File: config.mk
export PLATFORM = asap7
export DESIGN_NAME = decoder_3to8_pipe
export DESIGN_NICKNAME = d
export VERILOG_FILES = /design/src/rtl/decoder_3to8_pipe.sv
export SDC_FILE = /design/constraint.sdc
export NUM_CORES = 1
export LEC_CHECK = 0
export BUFFER_PORTS_ARGS = -buffer_cell BUFx4_ASAP7_75t_R
export CORE_ASPECT_RATIO = 1.2
export CORE_UTILIZATION = 61
export CORNER = TC
export DETAILED_ROUTE_END_ITERATION = 8
export PLACE_DENSITY = 0.86
export SETUP_SLACK_MARGIN = 10.0
export SKIP_CTS_REPAIR_TIMING = 1
export SYNTH_ARGS = -nofsm -noshare
export SYNTH_HDL_FRONTEND = slang
export SYNTH_SLANG_ARGS = --single-unit
File: constraint.sdc
# times in ps, capacitances in fF
create_clock -name clk -period 770 [get_ports clk]
set_clock_uncertainty 20 [all_clocks]
set_input_delay 77 -clock clk [delete_from_list [all_inputs] [get_ports clk]]
set_output_delay 77 -clock clk [all_outputs]
set_load 3 [all_outputs]
File: src/rtl/decoder_3to8_pipe.sv
// Registered 3-to-8 one-hot decoder with valid/ready handshakes, a 2-entry
// output buffer (output register + skid) and a built-in 0..7 sweep sequencer.
module decoder_3to8_pipe #(
   parameter int CNT_W = 16
) (
   input  logic             clk,
   input  logic             rst_n,
   input  logic             in_valid,
   output logic             in_ready,
   input  logic [2:0]       in_code,
   input  logic             in_en,
   output logic             out_valid,
   input  logic             out_ready,
   output logic [7:0]       out_onehot,
   input  logic             sweep_start,
   output logic             sweep_busy,
   output logic             sweep_done,
   output logic [CNT_W-1:0] accept_count
);

   typedef enum logic [1:0] {
      S_IDLE,
      S_SWEEP,
      S_DONE
   } state_t;

   state_t             r_state;
   state_t             w_state_next;
   logic [2:0]         r_idx;

   logic               r_out_valid;
   logic [7:0]         r_out_word;
   logic               r_skid_valid;
   logic [7:0]         r_skid_word;
   logic [CNT_W-1:0]   r_count;

   logic               w_idle;
   logic               w_space;
   logic               w_ext_push;
   logic               w_sweep_push;
   logic               w_push;
   logic               w_pop;
   logic [7:0]         w_ext_word;
   logic [7:0]         w_push_word;

   // Space means the skid slot is free; out_ready is deliberately not used so
   // in_ready never depends combinationally on the downstream.
   assign w_space      = !r_skid_valid;
   assign in_ready     = rst_n && w_idle && w_space;

   assign w_ext_word   = in_en ? (8'h01 << in_code) : 8'h00;
   assign w_ext_push   = in_valid && in_ready;
   assign w_sweep_push = (r_state == S_SWEEP) && w_space;
   assign w_push       = w_ext_push || w_sweep_push;
   assign w_push_word  = w_sweep_push ? (8'h01 << r_idx) : w_ext_word;
   assign w_pop        = r_out_valid && out_ready;

   // NOTE: sequential state uses <= so every register samples pre-edge values.
   always_ff @(posedge clk) begin
      if (!rst_n) begin
         r_state <= S_IDLE;
         r_idx   <= '0;
      end else begin
         r_state <= w_state_next;
         if (r_state != S_SWEEP) begin
            r_idx <= '0;
         end else if (w_sweep_push) begin
            r_idx <= r_idx + 3'd1;
         end
      end
   end

   // NOTE: defaulting the comb target first keeps every path assigned (no latch).
   always_comb begin
      w_state_next = r_state;
      unique case (r_state)
         S_IDLE:  if (sweep_start) w_state_next = S_SWEEP;
         S_SWEEP: if (w_sweep_push && (r_idx == 3'd7)) w_state_next = S_DONE;
         S_DONE:  w_state_next = S_IDLE;
         default: w_state_next = S_IDLE;
      endcase
   end

   always_comb begin
      w_idle     = 1'b0;
      sweep_busy = 1'b0;
      sweep_done = 1'b0;
      unique case (r_state)
         S_IDLE:  w_idle     = 1'b1;
         S_SWEEP: sweep_busy = 1'b1;
         S_DONE:  sweep_done = 1'b1;
         default: w_idle     = 1'b0;
      endcase
   end

   // Two-entry FIFO: a push while the skid is occupied is impossible, so a pop
   // with a full skid only has to promote the skid word.
   always_ff @(posedge clk) begin
      if (!rst_n) begin
         r_out_valid  <= 1'b0;
         r_out_word   <= 8'h00;
         r_skid_valid <= 1'b0;
      end else if (w_pop) begin
         if (r_skid_valid) begin
            r_out_word   <= r_skid_word;
            r_skid_valid <= 1'b0;
         end else if (w_push) begin
            r_out_word <= w_push_word;
         end else begin
            r_out_valid <= 1'b0;
         end
      end else if (w_push) begin
         if (!r_out_valid) begin
            r_out_valid <= 1'b1;
            r_out_word  <= w_push_word;
         end else begin
            r_skid_valid <= 1'b1;
         end
      end
   end

   // NOTE: skid data needs no reset; r_skid_valid alone qualifies it.
   always_ff @(posedge clk) begin
      if (w_push && !w_pop && r_out_valid) begin
         r_skid_word <= w_push_word;
      end
   end

   always_ff @(posedge clk) begin
      if (!rst_n) begin
         r_count <= '0;
      end else if (w_pop) begin
         r_count <= r_count + CNT_W'(1);
      end
   end

   assign out_valid    = r_out_valid;
   assign out_onehot   = r_out_word;
   assign accept_count = r_count;

endmodule

==> impl_metrics.yaml, run 1 <==
outcome:
  status: "finished clean"
floorplan:
  ios: 37
  die_h_um: 9.68
  fp-row-count: 28
  coreArea_um2: 48.2
  dieArea_um2: 81.3
  floorplan.initialDensity_pct: 62.3
  die_width_um: 8.40
detailed_routing:
  viasPerCell: 6.96
  drtPass1Iterations: 2
  wl_um: 532
  vias: 2235
  drc_errors: 0
  wl_per_cell_um: 1.66
  ant_nets: 0
  drt_iter0_drc: 54
yosys:
  synthTopCellsByArea: "DFFHQNx1 (38%), INVx1 (5.8%), AND4x1 (5.1%)"
  synth_top_flop_cell: "DFFHQNx1"
  synth_fp_nets: 244
  ys_ff_latch: 39
  synth_commonest_cells: "INVx1 (40), DFFHQNx1 (39), AND4x1 (15)"
  ys_types: 33
  yosysSeqAreaShare_pct: 37.9
  synthCells: 235
  avgSynthCellArea_um2: 0.128
  yosys.area.top_type: "DFFHQNx1"
  yosysWarnings: 1
  async_flop_share_pct: 0
  syn-cell-area_um2: 30.0
  synth_top_area_share_pct: 37.9
  yosys.cell_count.top_type: "INVx1"
cts:
  cts-root-buf: "BUFx2"
  path_clk_slew_ps: 35
  cts_max_level: 2
  cts_buffer_depth: 2
  clock_latency_ps: 54
  cts_buffers: 5
  cts_sinks: 39
  cts_tree: "done"
cells_and_area:
  n_fill_cell: 254
  drive_above_1_share_pct: 36.2
  fin_cells: 321
  area_growth_pct: 17.3
  regArea_um2: 11.4
  multi_input_area_um2: 15.5
  finalNetCount: 273
  n_antenna_cell: 0
setup_path:
  worstPathMaxFanout: 12
  arrival_ps: 267
  cpPeakStageDelay_ps: 94
  crit_type: "reg -> out"
  endpoint_kind: "output port"
  start_kind: "register"
  ff2ff_setup_slack_ps: 479
  cp_cell_sequence: "INVx1, BUFx4"
  required_ps: 673
  cpMaxStageDelayCell: "DFFHQNx1"
grt:
  grtUsageTotal_pct: 8.66
  grt_pass1_wl_um: 894
  grt_max_degree: 33
  grt-ovfl-total: 0
  grt_pass1_vias: 2025
place:
  post-place-ws_ps: 465
  gp_congestion: 0.511
  place_inst: 313
  portBuffers: 36
  hpwlAfterDp_um: 398
timing:
  rsz0062_at_grt: "no"
  hold_ws_ps: 38.8
  worst_slack_ps: 406
  maxSlewHeadroom_pct: 68.2
  tightest_slew_ps: 102
  min_period_over_period_pct: 47.2
  setup_tns_ps: 0
  finalSetupViolCount: 0
  fmax_mhz: 2750
  hold_violations: 0
  slew_viol_final: 0
  layout_min_cycle_time_ps: 364
power_and_ir_drop:
  pwr-share-seq_pct: 52.1
  p_clk_share_pct: 31.8
  p_per_area_nw_per_um2: 3980
  leakagePower_nw: 32.5
  pwr-share-comb_pct: 16.1
  switching_share_pct: 25.0
  p_switching_mw: 0.0351
  p_int_mw: 0.105
  vdd_drop_max_uv: 1190
run:
  cap_viol_max_count: 0
worst_hold_path:
  min-delay-path-class: "reg -> reg"
flip-flops by register name (all words and copies together), names as in the netlist:
register / flops
out_valid: 1
r_state: 2
accept_count: 16
r_skid_valid: 1
r_skid_word: 8
out_onehot: 8
r_idx: 3
per-stage QoR:
stage / util (%) / total power, mW / area (um2)
3_5_place_dp: 70.9 / 0.0981 / 34.2
2_1_floorplan: - / 0.0938 / 30.0
5_1_grt: 73.1 / 0.144 / 35.2
3_3_place_gp: 70.9 / 0.0978 / 34.2
4_1_cts: 73.1 / 0.141 / 35.2
6_report: 73.1 / 0.140 / 35.2
path summary, 6_finish.rpt:
path                     from               end  cells after the start
min          accept_count[12]  accept_count[12]                      1
min reg2reg  accept_count[12]  accept_count[12]                      1
max           accept_count[4]   accept_count[4]                      2
max reg2reg   accept_count[0]  accept_count[14]                      4
final cells by class:
type | count | area share (%)
well taps | 56 | 4.64
clock buffers | 8 | 2.94
repair buffers | 36 | 10.4
flip-flops and latches | 39 | 32.3
inverters | 43 | 5.51
multi-input cells | 139 | 44.2
cells by family (layout without fill, tap and decap cells):
kind of cell | Yosys count | after routing | share of synthesized area, %
compound gates | 49 | 49 | 22.0
xor+xnor | 5 | 5 | 2.67
buf+inv | 57 | 87 | 10.3
flops | 39 | 39 | 37.9
simple gates | 85 | 85 | 27.1
worst max-delay path: cells and delay by family (launching register included):
kind / cells / cell delay, ps
buf+inv: 2 / 118
flops: 1 / 94
power by group through the flow:
stage	Clock, mW	Sequential, mW	Combinational, mW
2_1_floorplan	0	0.0747	0.0191
3_3_place_gp	0	0.0757	0.0221
3_5_place_dp	0	0.0758	0.0224
4_1_cts	0.0451	0.0730	0.0225
5_1_grt	0.0469	0.0733	0.0236
6_report	0.0446	0.0729	0.0226
routing by layer:
metal | GRT usage [%] | vias to the layer above | wire, um | part of all wire (%)
M7 | 0 | - | 0 | 0
M6 | 0 | 0 | 0 | 0
M5 | 2.68 | 0 | 19 | 3.6
M4 | 3.39 | 26 | 52 | 9.8
M3 | 18.3 | 145 | 271 | 51
M2 | 17.6 | 1180 | 188 | 35
M1 | - | 884 | - | -
layout by cell type (no fill, tap or decap), drive strengths merged:
cell type	instances
BUF	44
INV	43
DFFHQN	39
AND4	15
AND3	15
AND2	13
OA21	13
NAND2	11
AO221	9
NOR2	8
AO32	8
OR4	7
XNOR2	5
OR3	5
AO31	5
AO21	4
OR5	4
OR2	3
OA211	3
AOI21	2
AND5	2
NOR3	2
OA31	2
AO211	1
OAI21	1
AOI22	1
Power figures use the tool's default switching activity.
==> run 2: changes to the inputs <==
Settings changed: ABC_AREA set to 1, CORE_UTILIZATION 61 to 58, PLACE_DENSITY 0.86 to 0.82.
Clock period 770 ps to 360 ps, I/O delays scaled along.
==> run 2 against run 1 <==
Net effect:
- flip-flop and latch count did not move
- hold slack got worse by 34 ps
- wire length fell by 3.4%
- highest routed layer unchanged
- critical path depth grew 6
- critical endpoint is now r_skid_word[4]
- via count did not move
- area after synthesis up 13%
- setup slack lost 360 ps
- utilization shrank 1.5 points
- global-route usage fell by 1.1 points
- die area grew 15%
==> impl_metrics.yaml, run 2 <==
yosys:
  synth_top_area_share_pct: 33.5
  syn-cell-area_um2: 34.0
  avgSynthCellArea_um2: 0.116
  synthCells: 294
  ys_ff_latch: 39
  synth_commonest_cells: "NOR2x1 (60), INVx1 (45), NAND2x1 (42), DFFHQNx1 (39), OAI21x1 (18)"
  synth_top_flop_cell: "DFFHQNx1"
  yosysSeqAreaShare_pct: 33.5
  yosys.area.top_type: "DFFHQNx1"
  synthTopCellsByArea: "DFFHQNx1 (33%), NOR2x1 (15%), NAND2x1 (11%)"
  async_flop_share_pct: 0
  yosysWarnings: 1
  ys_types: 28
  yosys.cell_count.top_type: "NOR2x1"
  synth_fp_nets: 303
timing:
  setup_tns_ps: 0
  finalSetupViolCount: 0
  hold_violations: 0
  rsz0062_at_grt: "no"
  slew_viol_final: 0
  tightest_slew_ps: 93.3
  fmax_mhz: 3160
  worst_slack_ps: 43.4
  maxSlewHeadroom_pct: 70.9
  min_period_over_period_pct: 87.9
  layout_min_cycle_time_ps: 317
power_and_ir_drop:
  p_per_area_nw_per_um2: 8000
  vdd_drop_max_uv: 1880
  leakagePower_nw: 36.5
setup_path:
  endpoint_kind: "register"
  worstPathMaxFanout: 8
  start_kind: "register"
  arrival_ps: 338
  required_ps: 382
  crit_type: "reg -> reg"
place:
  portBuffers: 36
  gp_congestion: 0.537
  hpwlAfterDp_um: 432
  post-place-ws_ps: 48.5
  placed_cell_area_um2: 39.0
  place_inst: 386
cells_and_area:
  fin_cells: 395
  drive_above_1_share_pct: 25.7
  largest_reg_flops: 16
  area_growth_pct: 18.0
  n_fill_cell: 313
  layout_commonest_cell: "NOR2x1"
  mostFrequentLayoutCells: "NOR2x1 (60), INVx1 (45), NAND2x1 (42)"
  design_area_um2: 40.1
  multi_input_area_um2: 19.6
  finalNetCount: 343
  regArea_um2: 11.4
  n_antenna_cell: 0
floorplan:
  coreArea_um2: 56.0
  die_width_um: 8.99
  die_h_um: 10.4
  dieArea_um2: 93.3
  floorplan.initialDensity_pct: 60.7
  ios: 37
  fp-row-count: 30
outcome:
  status: "finished clean"
detailed_routing:
  drt_iter0_drc: 28
  ant_nets: 0
  vias: 2235
  viasPerCell: 5.66
  drtPass1Iterations: 4
  wl_um: 514
  drc_errors: 0
  wl_per_cell_um: 1.30
cts:
  cts-root-buf: "BUFx2"
  cts_max_level: 2
  cts_tree: "done"
  clock_latency_ps: 53
  cts_buffers: 5
  cts_sinks: 39
  cts_buffer_depth: 2
  path_clk_slew_ps: 36
worst_hold_path:
  min-delay-path-class: "in -> reg"
run:
  cap_viol_max_count: 0
grt:
  grt_pass1_wl_um: 917
  grt-ovfl-total: 0
  grtUsageTotal_pct: 7.53
  grt_max_degree: 23
  grt_pass1_vias: 2228
[run 2: routing by layer]
layer  vias up  GRT usage [%]  wire length, um
M4          23           2.49               33
M3          69           16.5              276
M6           0              0                0
M5           0           2.44               17
M7           -              0                0
M2        1158           14.8              186
M1         985              -                -
[run 2: kinds of logic (layout without fill, tap and decap cells)]
family / after synthesis / count (layout) / synth area share (%)
and+or+nand+nor: 145 / 145 / 41.0
AOI/OAI and AO/OA: 51 / 51 / 16.4
buffers and inverters: 58 / 99 / 8.71
xor gates and xnor gates: 1 / 1 / 0.472
DFF: 39 / 39 / 33.5
[run 2: final cells by class]
type                       count  area share [%]
clock buffer                   8            2.44
inverter                      51            5.82
multi-input combinational    197            49.0
sequential                    39            28.4
tap                           60            4.37
timing repair buffer          40            10.0
[run 2: critical path, cell delays in order, from the launching register on]
cell and delay, ps:
DFFHQNx1 81, INVx3 17, NAND2x2 19, NOR2x2 28
AOI21x1 33, NOR2x1 39, BUFx3 35, NOR2x1 12
AO21x2 17
[run 2: final timing paths]
path	startpoint	to	slack (ps)	depth (start not counted)
hold / removal	out_ready	accept_count[0]	5	3
setup reg to reg	r_state[0]	r_skid_word[4]	43	8
setup / recovery	r_state[0]	r_skid_word[4]	43	8
hold reg to reg	accept_count[13]	accept_count[13]	32	1
[run 2: where the power goes]
| part | switching (mW) | leakage [nW] | internal, mW |
|---|---|---|---|
| combinational | 0.0417 | 26.6 | 0.0323 |
| sequential | 0.00887 | 8.64 | 0.147 |
| clock | 0.0421 | 1.26 | 0.0489 |
[run 2: metrics by stage]
step	util [%]	power, mW	hold WS, ps
final	71.6	0.321	4.95
after global routing	71.6	0.330	2.25
after CTS	71.5	0.322	-1.30
after detailed placement	69.7	0.236	33.3
after global placement	69.7	0.235	32.7
after floorplan	-	0.221	31.4
==> run 3: changes to the inputs <==
==> constraint.sdc (replaced) <==
# times in ps, capacitances in fF
create_clock -name clk -period 360 [get_ports clk]
set_clock_uncertainty 20 [all_clocks]
set_input_delay 108 -clock clk [delete_from_list [all_inputs] [get_ports clk]]
set_output_delay 108 -clock clk [all_outputs]
set_load 3 [all_outputs]
==> run 3 against run 2 <==
Net effect:
- largest cell class unchanged
- flip-flop and latch count did not move
- critical path depth shrank 5
- register-to-register slack worse by 6 ps
==> impl_metrics.yaml, run 3 (synthesized netlist as in run 2, its figures left out) <==
setup_path:
  r2r-start: "r_skid_valid"
  endpoint_kind: "output port"
  start_kind: "register"
  arrival_ps: 213
  required_ps: 232
  crit_type: "reg -> out"
  worstPathMaxFanout: 4
  startpoint: "r_state[0]"
power_and_ir_drop:
  p_per_area_nw_per_um2: 7310
  vdd_drop_max_uv: 1820
  leakagePower_nw: 36.8
detailed_routing:
  drtPass1Iterations: 3
  viasPerCell: 5.59
  wl_per_cell_um: 1.30
  drt_iter0_drc: 21
  m4WireLength_um: 34
  wl_m2_um: 198
  drc_errors: 0
  vias: 2232
  wl_m3_um: 270
  ant_nets: 0
  wl_um: 519
timing:
  worst_slack_ps: 19.1
  hold_violations: 0
  hold_ws_ps: 31.2
  finalSetupViolCount: 0
  fmax_mhz: 2930
  maxSlewHeadroom_pct: 70.3
  tightest_slew_ps: 95.0
  slew_viol_final: 0
  rsz0062_at_grt: "no"
  min_period_over_period_pct: 94.7
  layout_min_cycle_time_ps: 341
floorplan:
  dieArea_um2: 93.3
  fp-row-count: 30
  die_h_um: 10.4
  ios: 37
  die_width_um: 8.99
  coreArea_um2: 56.0
  floorplan.initialDensity_pct: 60.7
cts:
  cts-root-buf: "BUFx2"
  cts_buffer_depth: 2
  path_clk_slew_ps: 38
  cts_tree: "done"
  clock_latency_ps: 55
  cts_buffers: 5
  cts_sinks: 39
  cts_max_level: 2
outcome:
  status: "finished clean"
grt:
  grt_pass1_vias: 2194
  grt_pass1_wl_um: 902
  grt_max_degree: 22
  grt-ovfl-total: 0
  grtUsageTotal_pct: 7.41
cells_and_area:
  drive_above_1_share_pct: 27.4
  area_growth_pct: 18.0
  layout_commonest_cell: "NOR2x1"
  n_antenna_cell: 0
  mostFrequentLayoutCells: "NOR2x1 (60), INVx1 (45), NAND2x1 (42)"
  n_fill_cell: 325
  finalNetCount: 347
  largest_reg_flops: 16
place:
  portBuffers: 36
  post-place-ws_ps: 20.0
  hpwlAfterDp_um: 427
  gp_congestion: 0.526
worst_hold_path:
  min-delay-path-class: "reg -> reg"
  hp-start: "accept_count[13]"
run:
  cap_viol_max_count: 0
## run 3: changes by cell type in the layout (fill, tap and decap cells not counted)
cell and delta:
BUFx3 +5, BUFx10 -3, DFFHQNx1 -3, DFFHQNx2 +3, INVx3 +2
## run 3: worst paths after layout
path                            to  slack (ps)  cells past startpoint
setup / recovery          in_ready          19                      3
hold / removal    accept_count[13]          31                      1
setup reg to reg    r_skid_word[2]          37                      8
hold reg to reg   accept_count[13]          31                      1
## run 3: cell type report
cell class / count / area, um2 / share of cell area [%]
multi-input cells: 197 / 19.6 / 49.0
flip-flops and latches: 39 / 11.4 / 28.5
repair buffers: 44 / 4.37 / 10.9
inverters: 51 / 2.33 / 5.82
well taps: 60 / 1.75 / 4.36
clock buffers: 6 / 0.437 / 1.09
clock inverters: 2 / 0.146 / 0.364
## run 3: routing by layer
| metal | global-route usage [%] | vias up | part of all wire (%) |
|---|---|---|---|
| M4 | 2.63 | 25 | 6.6 |
| M5 | 2.53 | 0 | 3.1 |
| M3 | 15.8 | 74 | 52 |
| M6 | 0 | 0 | 0 |
| M2 | 14.8 | 1140 | 38 |
| M1 | - | 993 | - |
| M7 | 0 | - | 0 |
## run 3: through the flow
step	util (%)	TNS, ps	power (mW)	area [um2]	instances
2_1_floorplan	-	0	0.221	34.0	294
3_3_place_gp	69.9	0	0.235	39.1	387
3_5_place_dp	69.9	0	0.236	39.1	387
4_1_cts	70.9	-0.223	0.293	39.7	395
5_1_grt	71.6	0	0.302	40.1	399
6_report	71.6	0	0.293	40.1	399
## run 3: power by group
group | switching (mW) | internal, mW | leakage, nW
Sequential | 0.00848 | 0.147 | 8.80
Clock | 0.0428 | 0.0192 | 0.563
Combinational | 0.0422 | 0.0333 | 27.4
Total | 0.0935 | 0.200 | 36.8
## run 3: critical path, stage by stage, from the launching register on
cell      delay [ps]
DFFHQNx2          81
NAND2x1           28
NOR2x2            19
BUFx4             31
